**src/rtl/atm_pin_entry.sv**
```systemverilog
// atm_pin_entry: keypad PIN-entry unit for the ATM controller.
//
// While en is high the block collects BCD digits from the keypad, compares the
// finished entry with the card PIN and reports the result to the control unit.
// It abandons an entry after TIMEOUT quiet cycles and locks out permanently
// (until rst) after MAX_TRIES consecutive failed entries.
//
// Ports
//   clk        system clock, rising edge
//   rst        asynchronous active-high reset
//   en         high while the control unit is in password entry / check
//   key_valid  one-cycle strobe qualifying key_code
//   key_code   0-9 digit, 4'hA backspace, 4'hB enter, other codes ignored
//   ref_pin    card PIN, first digit in the most significant nibble
//   sf         entry finished (level)
//   sv         PIN correct, meaningful while sf is high
//   tmo        finished entry ended by timeout
//   locked     sticky lockout
//   count      digits currently buffered
module atm_pin_entry #(
  parameter int unsigned DIGITS    = 4,
  parameter int unsigned TIMEOUT   = 1000,
  parameter int unsigned MAX_TRIES = 3
) (
  input  logic                         clk,
  input  logic                         rst,
  input  logic                         en,
  input  logic                         key_valid,
  input  logic [3:0]                   key_code,
  input  logic [4*DIGITS-1:0]          ref_pin,
  output logic                         sf,
  output logic                         sv,
  output logic                         tmo,
  output logic                         locked,
  output logic [$clog2(DIGITS+1)-1:0]  count
);

  localparam int unsigned CntW  = $clog2(DIGITS + 1);
  localparam int unsigned FailW = $clog2(MAX_TRIES + 1);
  localparam int unsigned TmrW  = (TIMEOUT > 1) ? $clog2(TIMEOUT) : 1;

  localparam logic [CntW-1:0]  CntFull = CntW'(DIGITS);
  localparam logic [FailW-1:0] FailMax = FailW'(MAX_TRIES);
  localparam logic [TmrW-1:0]  TmrLast = TmrW'(TIMEOUT - 1);

  localparam logic [3:0] KeyMaxDigit = 4'd9;
  localparam logic [3:0] KeyBack     = 4'hA;
  localparam logic [3:0] KeyEnter    = 4'hB;

  typedef enum logic [1:0] {
    StIdle,
    StCollect,
    StCheck,
    StDone
  } state_e;

  state_e                    state_q, state_d;
  logic [DIGITS-1:0][3:0]    digits_q, digits_d;
  logic [CntW-1:0]           count_q, count_d;
  logic [TmrW-1:0]           timer_q, timer_d;
  logic [FailW-1:0]          fails_q, fails_d;
  logic                      locked_q, locked_d;
  logic                      sf_q, sf_d;
  logic                      sv_q, sv_d;
  logic                      tmo_q, tmo_d;

  logic                      key_digit;
  logic                      key_back;
  logic                      key_enter;
  logic                      pin_match;
  logic [FailW-1:0]          fails_inc;
  logic                      fails_hit_max;

  assign key_digit = key_valid && (key_code <= KeyMaxDigit);
  assign key_back  = key_valid && (key_code == KeyBack);
  assign key_enter = key_valid && (key_code == KeyEnter);

  // Slot i of the buffer holds the i-th typed digit, which lines up with the
  // i-th nibble of ref_pin counted from the most significant end.
  always_comb begin
    pin_match = 1'b1;
    for (int i = 0; i < int'(DIGITS); i++) begin
      if (digits_q[i] != ref_pin[4*(int'(DIGITS)-1-i) +: 4]) begin
        pin_match = 1'b0;
      end
    end
  end

  // Saturating failure count; lockout triggers as soon as it reaches the limit.
  assign fails_inc     = (fails_q == FailMax) ? fails_q : fails_q + 1'b1;
  assign fails_hit_max = (fails_inc == FailMax);

  always_comb begin
    state_d  = state_q;
    digits_d = digits_q;
    count_d  = count_q;
    timer_d  = timer_q;
    fails_d  = fails_q;
    locked_d = locked_q;
    sv_d     = sv_q;
    tmo_d    = tmo_q;

    if (!en) begin
      // Leaving entry from any state abandons everything except the try history.
      state_d  = StIdle;
      digits_d = '0;
      count_d  = '0;
      timer_d  = '0;
      sv_d     = 1'b0;
      tmo_d    = 1'b0;
    end else begin
      unique case (state_q)
        StIdle: begin
          digits_d = '0;
          count_d  = '0;
          timer_d  = '0;
          if (locked_q) begin
            state_d = StDone;
            sv_d    = 1'b0;
            tmo_d   = 1'b0;
          end else begin
            state_d = StCollect;
          end
        end

        StCollect: begin
          if (key_valid) begin
            // Any strobe proves the customer is still there, even if ignored.
            timer_d = '0;
            if (key_digit) begin
              if (count_q < CntFull) begin
                for (int i = 0; i < int'(DIGITS); i++) begin
                  if (count_q == CntW'(i)) begin
                    digits_d[i] = key_code;
                  end
                end
                count_d = count_q + 1'b1;
              end
            end else if (key_back) begin
              if (count_q != '0) begin
                count_d = count_q - 1'b1;
              end
            end else if (key_enter) begin
              if (count_q == CntFull) begin
                state_d = StCheck;
              end
            end
          end else if (timer_q == TmrLast) begin
            state_d  = StDone;
            tmo_d    = 1'b1;
            sv_d     = 1'b0;
            fails_d  = fails_inc;
            if (fails_hit_max) begin
              locked_d = 1'b1;
            end
          end else begin
            timer_d = timer_q + 1'b1;
          end
        end

        StCheck: begin
          state_d = StDone;
          tmo_d   = 1'b0;
          if (pin_match) begin
            fails_d = '0;
            sv_d    = 1'b1;
          end else begin
            fails_d = fails_inc;
            sv_d    = 1'b0;
            if (fails_hit_max) begin
              locked_d = 1'b1;
            end
          end
        end

        StDone: begin
          state_d = StDone;
        end

        default: begin
          state_d = StIdle;
        end
      endcase
    end

    sf_d = (state_d == StDone);
  end

  always_ff @(posedge clk or posedge rst) begin
    if (rst) begin
      state_q  <= StIdle;
      digits_q <= '0;
      count_q  <= '0;
      timer_q  <= '0;
      fails_q  <= '0;
      locked_q <= 1'b0;
      sf_q     <= 1'b0;
      sv_q     <= 1'b0;
      tmo_q    <= 1'b0;
    end else begin
      state_q  <= state_d;
      digits_q <= digits_d;
      count_q  <= count_d;
      timer_q  <= timer_d;
      fails_q  <= fails_d;
      locked_q <= locked_d;
      sf_q     <= sf_d;
      sv_q     <= sv_d;
      tmo_q    <= tmo_d;
    end
  end

  assign sf     = sf_q;
  assign sv     = sv_q;
  assign tmo    = tmo_q;
  assign locked = locked_q;
  assign count  = count_q;

endmodule

```
**config.mk**
```make
export PLATFORM = ihp-sg13g2
export DESIGN_NAME = atm_pin_entry
export DESIGN_NICKNAME = d
export VERILOG_FILES = /design/src/rtl/atm_pin_entry.sv
export SDC_FILE = /design/constraint.sdc
export NUM_CORES = 1
export LEC_CHECK = 0
export BUFFER_PORTS_ARGS = -buffer_cell sg13g2_buf_2
export CAP_MARGIN = 15
export CORE_MARGIN = 25
export CORE_UTILIZATION = 52
export DETAILED_ROUTE_END_ITERATION = 8
export PLACE_DENSITY = 0.85
export SYNTH_ARGS = -nofsm -noshare
export SYNTH_HDL_FRONTEND = slang
export SYNTH_SLANG_ARGS = --single-unit
```
**constraint.sdc**
```tcl
create_clock -name clk -period 3 [get_ports clk]
set_input_delay 0.3 -clock clk [delete_from_list [all_inputs] [get_ports clk]]
set_output_delay 0.3 -clock clk [all_outputs]
set_load 0.1 [all_outputs]
```
* Word level (Yosys, flattened, before mapping)
Index checks and enable logic that the tools add are counted.
** Word-level totals
- Output and inout port bits :: 7
- Flip-flop bits (word level) :: 37
- Input bits :: 24
** Cells by class
- Magnitude comparators :: 2
- Reduce and logical (&&, ||, !) cells :: 17
- $add $sub $neg :: 4
- Multiplexer cells :: 53
- Equal/unequal tests :: 36
** Operators with widths (count)
- $mux W16 :: 4
- $pmux W16 S2 :: 1
- $mux W10 :: 3
- $ne A3 B3 Y1 const B :: 10
- $reduce_and A5 Y1 :: 6
- $mux W2 :: 12
- $pmux W10 S2 :: 1
- $mux W3 :: 6
- $mux W1 :: 16
- $mux W4 :: 4
- $ne A4 B4 Y1 :: 4
- $ne A4 B4 Y1 const B :: 4
- $add A10 B1 Y10 const B :: 1
- $eq A10 B10 Y1 const B :: 1
- $eq A2 B2 Y1 const B :: 5
- $eq A4 B4 Y1 const B :: 2
- $reduce_and A4 Y1 :: 2
- $eq A3 B2 Y1 const B :: 2
- $ne A2 B2 Y1 const B :: 3
- $pmux W1 S3 :: 2
- $pmux W2 S3 :: 1
- $pmux W3 S2 :: 1
- $le A4 B4 Y1 const B :: 1
- $ne A4 B1 Y1 const B :: 1
- 17 further kinds :: 19

* Depth between registers and ports, before layout
Gate-level depths: netlist of the first run.
- Depth after elaboration :: 9
- Depth in mapped cells :: 6
- Mapped depth without buffers :: 5

* Worst setup path after synthesis of the first run
No wires, ideal clock.
- Path kind :: register to register
- Start point :: register count_q[0], in the netlist count[0]
- End point :: register count_q[1], in the netlist count[1]
- Stages on the path, launching flop included :: 7
- Clock period less this slack :: 1.328 ns
- Data required time :: 2.880 ns
- Setup slack :: 1.672 ns
- Setup time :: 0.120 ns
- Arrival :: 1.208 ns
- Cell sequence :: dfrbpq_1 > buf_2 > or3_1 > nand4_1 > a22oi_1 > and2_1 > mux2_1
** On the way
- Word-level cells in the longest chain between the ends :: 7
- Elaborated cells on any way between the ends :: 14
** RTL lines
- start, declared :: RTL line 59 : logic [CntW-1:0] count_q, count_d;
- start signal, assigned :: RTL line 203 : count_q <= count_d;
- $sub A3 B1 Y3 :: RTL line 141 : count_d = count_q - 1'b1;
- $mux W3 :: RTL line 140 : if (count_q != '0) begin
- $mux W3 :: RTL line 139 : end else if (key_back) begin
- $mux W3 :: RTL line 130 : if (key_digit) begin
- $mux W3 :: RTL line 127 : if (key_valid) begin
- $pmux W3 S2 :: RTL line 112 : unique case (state_q)
- $mux W3 :: RTL line 103 : if (!en) begin
Parallel ways exist; a longest one is shown, timed or not. The select of a mux whose other input is x is not followed.
A chain may end at the register's enable or synchronous reset.

* Worst setup path in the final report of the first run
- Start point :: register state_q[1]
- End point :: register fails_q[0]
** On the way
- Word-level cells in the longest chain between the ends :: 3
- Elaborated cells on any way between the ends :: 7
** RTL lines
- start, declared :: RTL line 57 : state_e state_q, state_d;
- start signal, assigned :: RTL line 191 : state_q <= StIdle;
- start signal, assigned :: RTL line 201 : state_q <= state_d;
- $eq A2 B1 Y1 or $eq A2 B2 Y1 (tied branches) :: RTL line 112
- $ne A2 B2 Y1 (no source line) or $reduce_bool A2 Y1 (tied branches)
- $reduce_and A4 Y1 (no source line)
- end signal, assigned :: RTL line 205 : fails_q <= fails_d;
- end, declared :: RTL line 61 : logic [FailW-1:0] fails_q, fails_d;
Parallel ways exist; a longest one is shown, timed or not.

==> impl_metrics.tcl, run 1 <==
set metrics [dict create \
    viasPerCell 6.17 \
    hpwl_um 5160 \
    slowest_delay_ps 280 \
    area_growth_pct 11.9 \
    synth_common_cells "dfrbpq_1 (37), nor2b_1 (20), xor2_1 (18)" \
    syn-cell-area_um2 3690 \
    cp_slowest_cell "nand3b_1" \
    ys_seq_area_share_pct 49.1 \
    grt_util_all_layers_pct 5.44 \
    crit_chain "buf_1, nand3b_1, or2_1, o21ai_1, and2_1, nor3_1" \
    startpoint_type "flop" \
    rows 21 \
    grt-ovfl-total 0 \
    numCtsBuffers 9 \
    chipHeight_um 134 \
    numPortBuffers 30 \
    r2r_setup_slack_ps 1700 \
    finalSetupViolCount 0 \
    fin_setup_tns_ps 0 \
    worst_r2r_startpoint "state_q[1]" \
    crit_type "reg2reg" \
    drt_pass1_iterations 4 \
    path_depth 6 \
    worstHoldEndpoint "timer_q[3]" \
    synthFlopType "dfrbpq_1" \
    num_io_pins 31 \
    cts_tree "done" \
    initial_utilization_pct 55.7 \
    cts_resized 0 \
    grt_max_degree 9 \
    power_density_nw_per_um2 238 \
    power.leakage_nw 173 \
    nets 294 \
    hold_path_depth 3 \
    fin_crit_sh_pct 43.5 \
    syn-num-nets 247 \
    slew_headroom_pct 86.8 \
    synth.area.top_cells "dfrbpq_1 (49%), xor2_1 (7.1%), a21o_1 (5.5%)" \
    die-area_um2 18000 \
    via_count 1673 \
    crit_family "simple AND/OR/NAND/NOR gates" \
    clk_latency_ps 220 \
    syn_avg_cell_area_um2 16.6 \
    grt_pass1_vias 1796 \
    gp_congestion 0.492 \
    drc 0 \
    ir_drop_mv 1.43 \
    metal4WireLength_um 162 \
    finalHoldViolCount 0 \
    hp-class "in2reg" \
    ys_ff_latch 37 \
    cp.required_ps 3090 \
    period_minus_slack_ps 1300 \
    drtIter0Drc 70 \
    metal2_length_um 3580 \
    drtAntennaViolNets 0 \
    core_um2 6630 \
    hold_start "en" \
    max_freq_mhz 767 \
    max-clock-path-buffers 2 \
    tap_cells 0 \
    crit_path_max_fanout 6 \
    worstReg2RegEnd "fails_q[0]" \
    grt_setup_unrepaired "no" \
    drive_above_1_share_pct 15.9 \
    n_antenna_cell 0 \
    r2r_cells 6 \
    worst_pin_slew_ps 331 \
    root_buffer "buf_4" \
    ys.warnings.count 1 \
    wire_per_inst_um 24.6 \
    yosysTopAreaCell "dfrbpq_1" \
    crit_buf_inv 1 \
    drt-total-wl_um 6660 \
    yosysMostFrequentCell "dfrbpq_1" \
    place_area_um2 3990 \
    finalClockSkew_ps 6.14 \
    grt_pass1_wl_um 11000 \
    path_clk_slew_ps 40 \
    synthCells 223 \
    cts_setup_buffers 0 \
    clock-sinks 37 \
    synth_top_area_share_pct 49.1 \
    cts-hold-fix-buffers 0 \
    drv_slew 0 \
    status "complete, no violations" \
    antenna_found_initial 0 \
    htree_levels 3 \
    max_cap_violations 0 \
    worstPathArrival_ps 1400 \
    drv_fanout 0 \
    wl_metal3_um 2910 \
    synth_cell_type_count 26 \
    endpoint_kind "flop" \
    die-width_um 134 \
    final_area_um2 4140 \
]
[area by class of cell]
cell class / instances / area, um^2
fillers: 352 / 2490
clock inverters: 3 / 16.3
repair buffers: 41 / 352
inverters: 12 / 65.3
multi-input cells: 169 / 1760
flip-flops and latches: 37 / 1810
clock buffers: 9 / 131
[per-stage QoR]
stage	cells	hold slack (ps)	utilization, %	power [mW]	setup WS (ps)
floorplan	223	277	-	0.741	1670
global placement	259	294	60.2	0.766	1610
detailed placement	259	303	60.2	0.767	1560
CTS	271	293	62.4	0.987	1730
global route	271	295	62.4	1.02	1540
finish	271	302	62.4	0.984	1700
[metal layers]
metal | track usage, % | part of all wire (%) | vias to the layer above
Metal2 | 14.1 | 54 | 738
Metal1 | - | - | 894
Metal5 | 0 | 0 | -
Metal3 | 8.32 | 44 | 41
Metal4 | 0 | 2.4 | 0
[placed cells by master (no fill, tap or decap)]
master / n
xor2_1: 18
xnor2_1: 6
mux2_1: 2
a21oi_1: 14
nand2_1: 11
and2_1: 7
nor4_1: 5
inv_1: 15
nand3b_1: 2
buf_2: 30
or3_1: 1
nor2b_1: 20
nor3_1: 7
buf_4: 9
or2_1: 4
buf_1: 11
a22oi_1: 5
and3_1: 2
nand3_1: 11
o21ai_1: 9
dfrbpq_1: 37
nor2_1: 15
a21o_1: 16
nor2_2: 2
nand4_1: 10
nor2b_2: 2
[tightest hold or removal path, cell delays in order]
cell and delay, ps:
buf_2 100, nand2_1 60, a21oi_1 30
[how the worst max path moves through the flow]
| stage | slack (ps) | end | from |
|---|---|---|---|
| final | 1700 | fails_q[0] | state_q[1] |
| after global routing | 1540 | fails_q[1] | state_q[1] |
| after CTS | 1730 | fails_q[1] | state_q[1] |
| after detailed placement | 1560 | digits_q[5] | key_code[2] |
| after global placement | 1610 | digits_q[10] | key_code[1] |
| after floorplan | 1670 | count[1] | count[0] |
[state kept, by name (all words and copies together), names as in the netlist]
| register | count |
|---|---|
| sv | 1 |
| tmo | 1 |
| locked | 1 |
| sf | 1 |
| state_q | 2 |
| timer_q | 10 |
| fails_q | 2 |
| count | 3 |
| digits_q | 16 |
[cell families after synthesis]
kind of cell    synth area share (%)
flops                           49.1
buf+inv                         3.34
compound gates                  12.6
xor+xnor                        9.43
simple gates                    24.6
mux                            0.982
[power breakdown]
part	internal, mW	switching [mW]
registers	0.677	0.00627
logic	0.0309	0.0471
clock network	0.113	0.110
No activity file was read; power rests on OpenSTA's default activity.
==> run 2: changes to the inputs <==
--- a/config.mk
+++ b/config.mk
@@ -5,12 +5,13 @@
 export SDC_FILE = /design/constraint.sdc
 export NUM_CORES = 1
 export LEC_CHECK = 0
+export ABC_AREA = 1
 export BUFFER_PORTS_ARGS = -buffer_cell sg13g2_buf_2
 export CAP_MARGIN = 15
 export CORE_MARGIN = 25
 export CORE_UTILIZATION = 52
 export DETAILED_ROUTE_END_ITERATION = 8
-export PLACE_DENSITY = 0.85
+export PLACE_DENSITY = 0.88
 export SYNTH_ARGS = -nofsm -noshare
 export SYNTH_HDL_FRONTEND = slang
 export SYNTH_SLANG_ARGS = --single-unit
==> constraint.sdc (replaced) <==
create_clock -name clk -period 1.2 [get_ports clk]
set_input_delay 0.12 -clock clk [delete_from_list [all_inputs] [get_ports clk]]
set_output_delay 0.12 -clock clk [all_outputs]
set_load 0.1 [all_outputs]
==> run 2 against run 1 <==
  * Sequential share of layout area shrank 1.4 points
  * Critical path depth grew 2
  * Synthesized area grew 0.69%
  * Clock skew grew 1.3 ps
  * Sequential power grew to 2.6 times the previous value
  * Flip-flop and latch count is the same
  * Synthesized cell count grew 21%
  * Register-to-register slack lost 1600 ps
  * Routed wire length grew 4.5%
  * Via count grew 12%
  * Fmax grew 13%
  * Cell area grew 3.7%
  * Largest power group unchanged
==> impl_metrics.tcl, run 2 <==
set metrics [dict create \
    period_minus_slack_ps 1150 \
    yosysTopAreaCell "dfrbpq_1" \
    startpoint_type "flop" \
    power_density_nw_per_um2 638 \
    intPower_mw 2.19 \
    worst_pin_slew_ps 245 \
    final_cell_mix "nand2_1 (64), inv_1 (37), dfrbpq_1 (33), buf_2 (33), o21ai_1 (29)" \
    worstReg2RegEnd "locked" \
    drt_pass1_iterations 4 \
    hp-class "in2reg" \
    max_cap_violations 0 \
    yosysMostFrequentCell "nand2_1" \
    area_growth_pct 15.3 \
    worstSetupStartpoint "timer_q[7]" \
    cpMostUsedCell "nand2_1" \
    clock-sinks 37 \
    viasPerCell 5.71 \
    seqPwrFrac_pct 66.0 \
    synth_cell_type_count 20 \
    ir_drop_mv 4.51 \
    clock_power_share_pct 22.5 \
    grt_util_all_layers_pct 5.35 \
    power.switching_uw 544 \
    ys.warnings.count 1 \
    holdWs_ps 113 \
    fin_crit_sh_pct 96.0 \
    hold_path_depth 3 \
    fillers 366 \
    cts_tree "done" \
    tap_cells 0 \
    crit_family "simple AND/OR/NAND/NOR gates" \
    root_buffer "buf_4" \
    crit_path_max_fanout 4 \
    r2r_cells 8 \
    clk_latency_ps 220 \
    dp.cells 309 \
    antenna_found_initial 0 \
    n_antenna_cell 0 \
    htree_levels 3 \
    syn-cell-area_um2 3720 \
    synthFlopType "dfrbpq_1" \
    rows 21 \
    worst_r2r_startpoint "timer_q[7]" \
    path_clk_slew_ps 40 \
    chipHeight_um 135 \
    drtIter0Drc 118 \
    numPortBuffers 30 \
    synth_top_area_share_pct 48.7 \
    finalClockSkew_ps 7.40 \
    crit_buf_inv 0 \
    power.leakage_nw 165 \
    die-width_um 135 \
    grt_max_degree 9 \
    drt-total-wl_um 6950 \
    gp_congestion 0.513 \
    synth_common_cells "nand2_1 (64), dfrbpq_1 (37), inv_1 (35)" \
    nets 348 \
    switching_share_pct 19.9 \
    crit_chain "nand2_1, nor2_1, nand2_1, nor2b_1, nand3_1, a21oi_1, nand3_1, nand2_1" \
    max_freq_mhz 868 \
    grt_pass1_vias 1855 \
    crit_type "reg2reg" \
    grt-ovfl-total 0 \
    status "complete, no violations" \
    r2r_setup_slack_ps 50 \
    via_count 1878 \
    syn_avg_cell_area_um2 13.8 \
    hold_start "en" \
    largest_reg_flops 16 \
    cp_slowest_cell "dfrbpq_1" \
    slew_headroom_pct 90.2 \
    initial_utilization_pct 55.8 \
    ys_seq_area_share_pct 48.7 \
    drtAntennaViolNets 0 \
    drive_above_1_share_pct 18.5 \
    syn-num-nets 293 \
    worstHoldEndpoint "tmo" \
    endpoint_kind "flop" \
    drv_fanout 0 \
    max-clock-path-buffers 2 \
    finalSetupViolCount 0 \
    die-area_um2 18100 \
    grt_pass1_wl_um 10800 \
    largest_register "digits_q" \
    num_io_pins 31 \
    fin_setup_tns_ps 0 \
    numCtsBuffers 9 \
    final_common_cell "nand2_1" \
    worstPathArrival_ps 1250 \
    synthCells 269 \
    cp.required_ps 1300 \
    drc 0 \
    final_cells 329 \
    drv_slew 0 \
    grt_setup_unrepaired "yes" \
    finalHoldViolCount 0 \
    wire_per_inst_um 21.1 \
    core_um2 6670 \
    ys_ff_latch 37 \
    hpwl_um 5420 \
    slowest_delay_ps 230 \
    synth.area.top_cells "dfrbpq_1 (49%), nand2_1 (12%), o21ai_1 (7.1%)" \
    pwr-share-comb_pct 11.5 \
]
run 2: cell count changes in the layout (fill, tap and decap cells not counted), sizes merged, moves of 12 or more:
| cell | delta |
|---|---|
| nor2b | -15 |
| inv | +24 |
| nand2 | +62 |
| o21ai | +20 |
| a21o | -16 |
| xor2 | -15 |
| nor2 | +12 |
run 2: worst reg2reg max path, stage by stage (launching register included):
cell	delay, ps
dfrbpq_1	230
nand2_1	90
nor2_1	90
nand2_1	60
nor2b_1	90
nand3_1	110
a21oi_1	180
nand3_1	120
nand2_1	50
run 2: logic make-up (layout without fill, tap and decap cells):
logic type,after synthesis,in the layout,share of synthesized area [%]
AO/OA/AOI/OAI,44,44,10.9
XOR/XNOR,10,10,3.90
flip-flops,37,37,48.7
buffers and inverters,37,97,5.51
AND/OR/NAND/NOR,141,141,31.0
run 2: cell type report:
type                    instances  area [um^2]  area share [%]
clock inverters                 3         16.3           0.381
flip-flops and latches         37         1820            42.4
inverters                      36          200            4.66
clock buffers                  13          160            3.72
repair buffers                 45          386            9.01
multi-input cells             195         1710            39.8
run 2: how the worst max path moves through the flow:
stage | endpoint | slack [ps] | depth (start not counted)
floorplan | count[0] | 130 | 6
global placement | timer_q[5] | 70 | 9
detailed placement | timer_q[5] | 30 | 8
CTS | timer_q[5] | 10 | 8
global route | fails_q[0] | -30 | 9
finish | locked | 50 | 8
run 2: layer usage:
metal | GRT usage, % | routed length, um | vias up
Metal5 | 0 | 0 | -
Metal4 | 0.0770 | 128 | 0
Metal3 | 8.32 | 3030 | 36
Metal2 | 13.6 | 3800 | 839
Metal1 | - | - | 1003
run 2: power by group through the flow:
stage | clock (mW) | combinational [mW] | sequential, mW
2_1_floorplan | 0 | 0.174 | 1.86
6_report | 0.615 | 0.314 | 1.80
4_1_cts | 0.622 | 0.311 | 1.80
3_3_place_gp | 0 | 0.298 | 1.82
5_1_grt | 0.674 | 0.349 | 1.81
3_5_place_dp | 0 | 0.308 | 1.82
run 2: what timing repair did:
action | in CTS | in global routing
setup buffers | 0 | 4
gates resized for setup | 0 | 5
pin swaps | 1 | 3
hold buffers | 0 | 0
setup endpoints to repair | 1 | 24
run 2: per-stage QoR:
stage	power, mW	worst slack (ps)	util, %	area, um^2
2_1_floorplan	2.03	131	-	3720
3_3_place_gp	2.12	66.1	61.0	4070
3_5_place_dp	2.13	30.0	61.0	4070
4_1_cts	2.74	14.0	63.7	4250
5_1_grt	2.83	-29.1	64.3	4290
6_report	2.73	47.5	64.3	4290
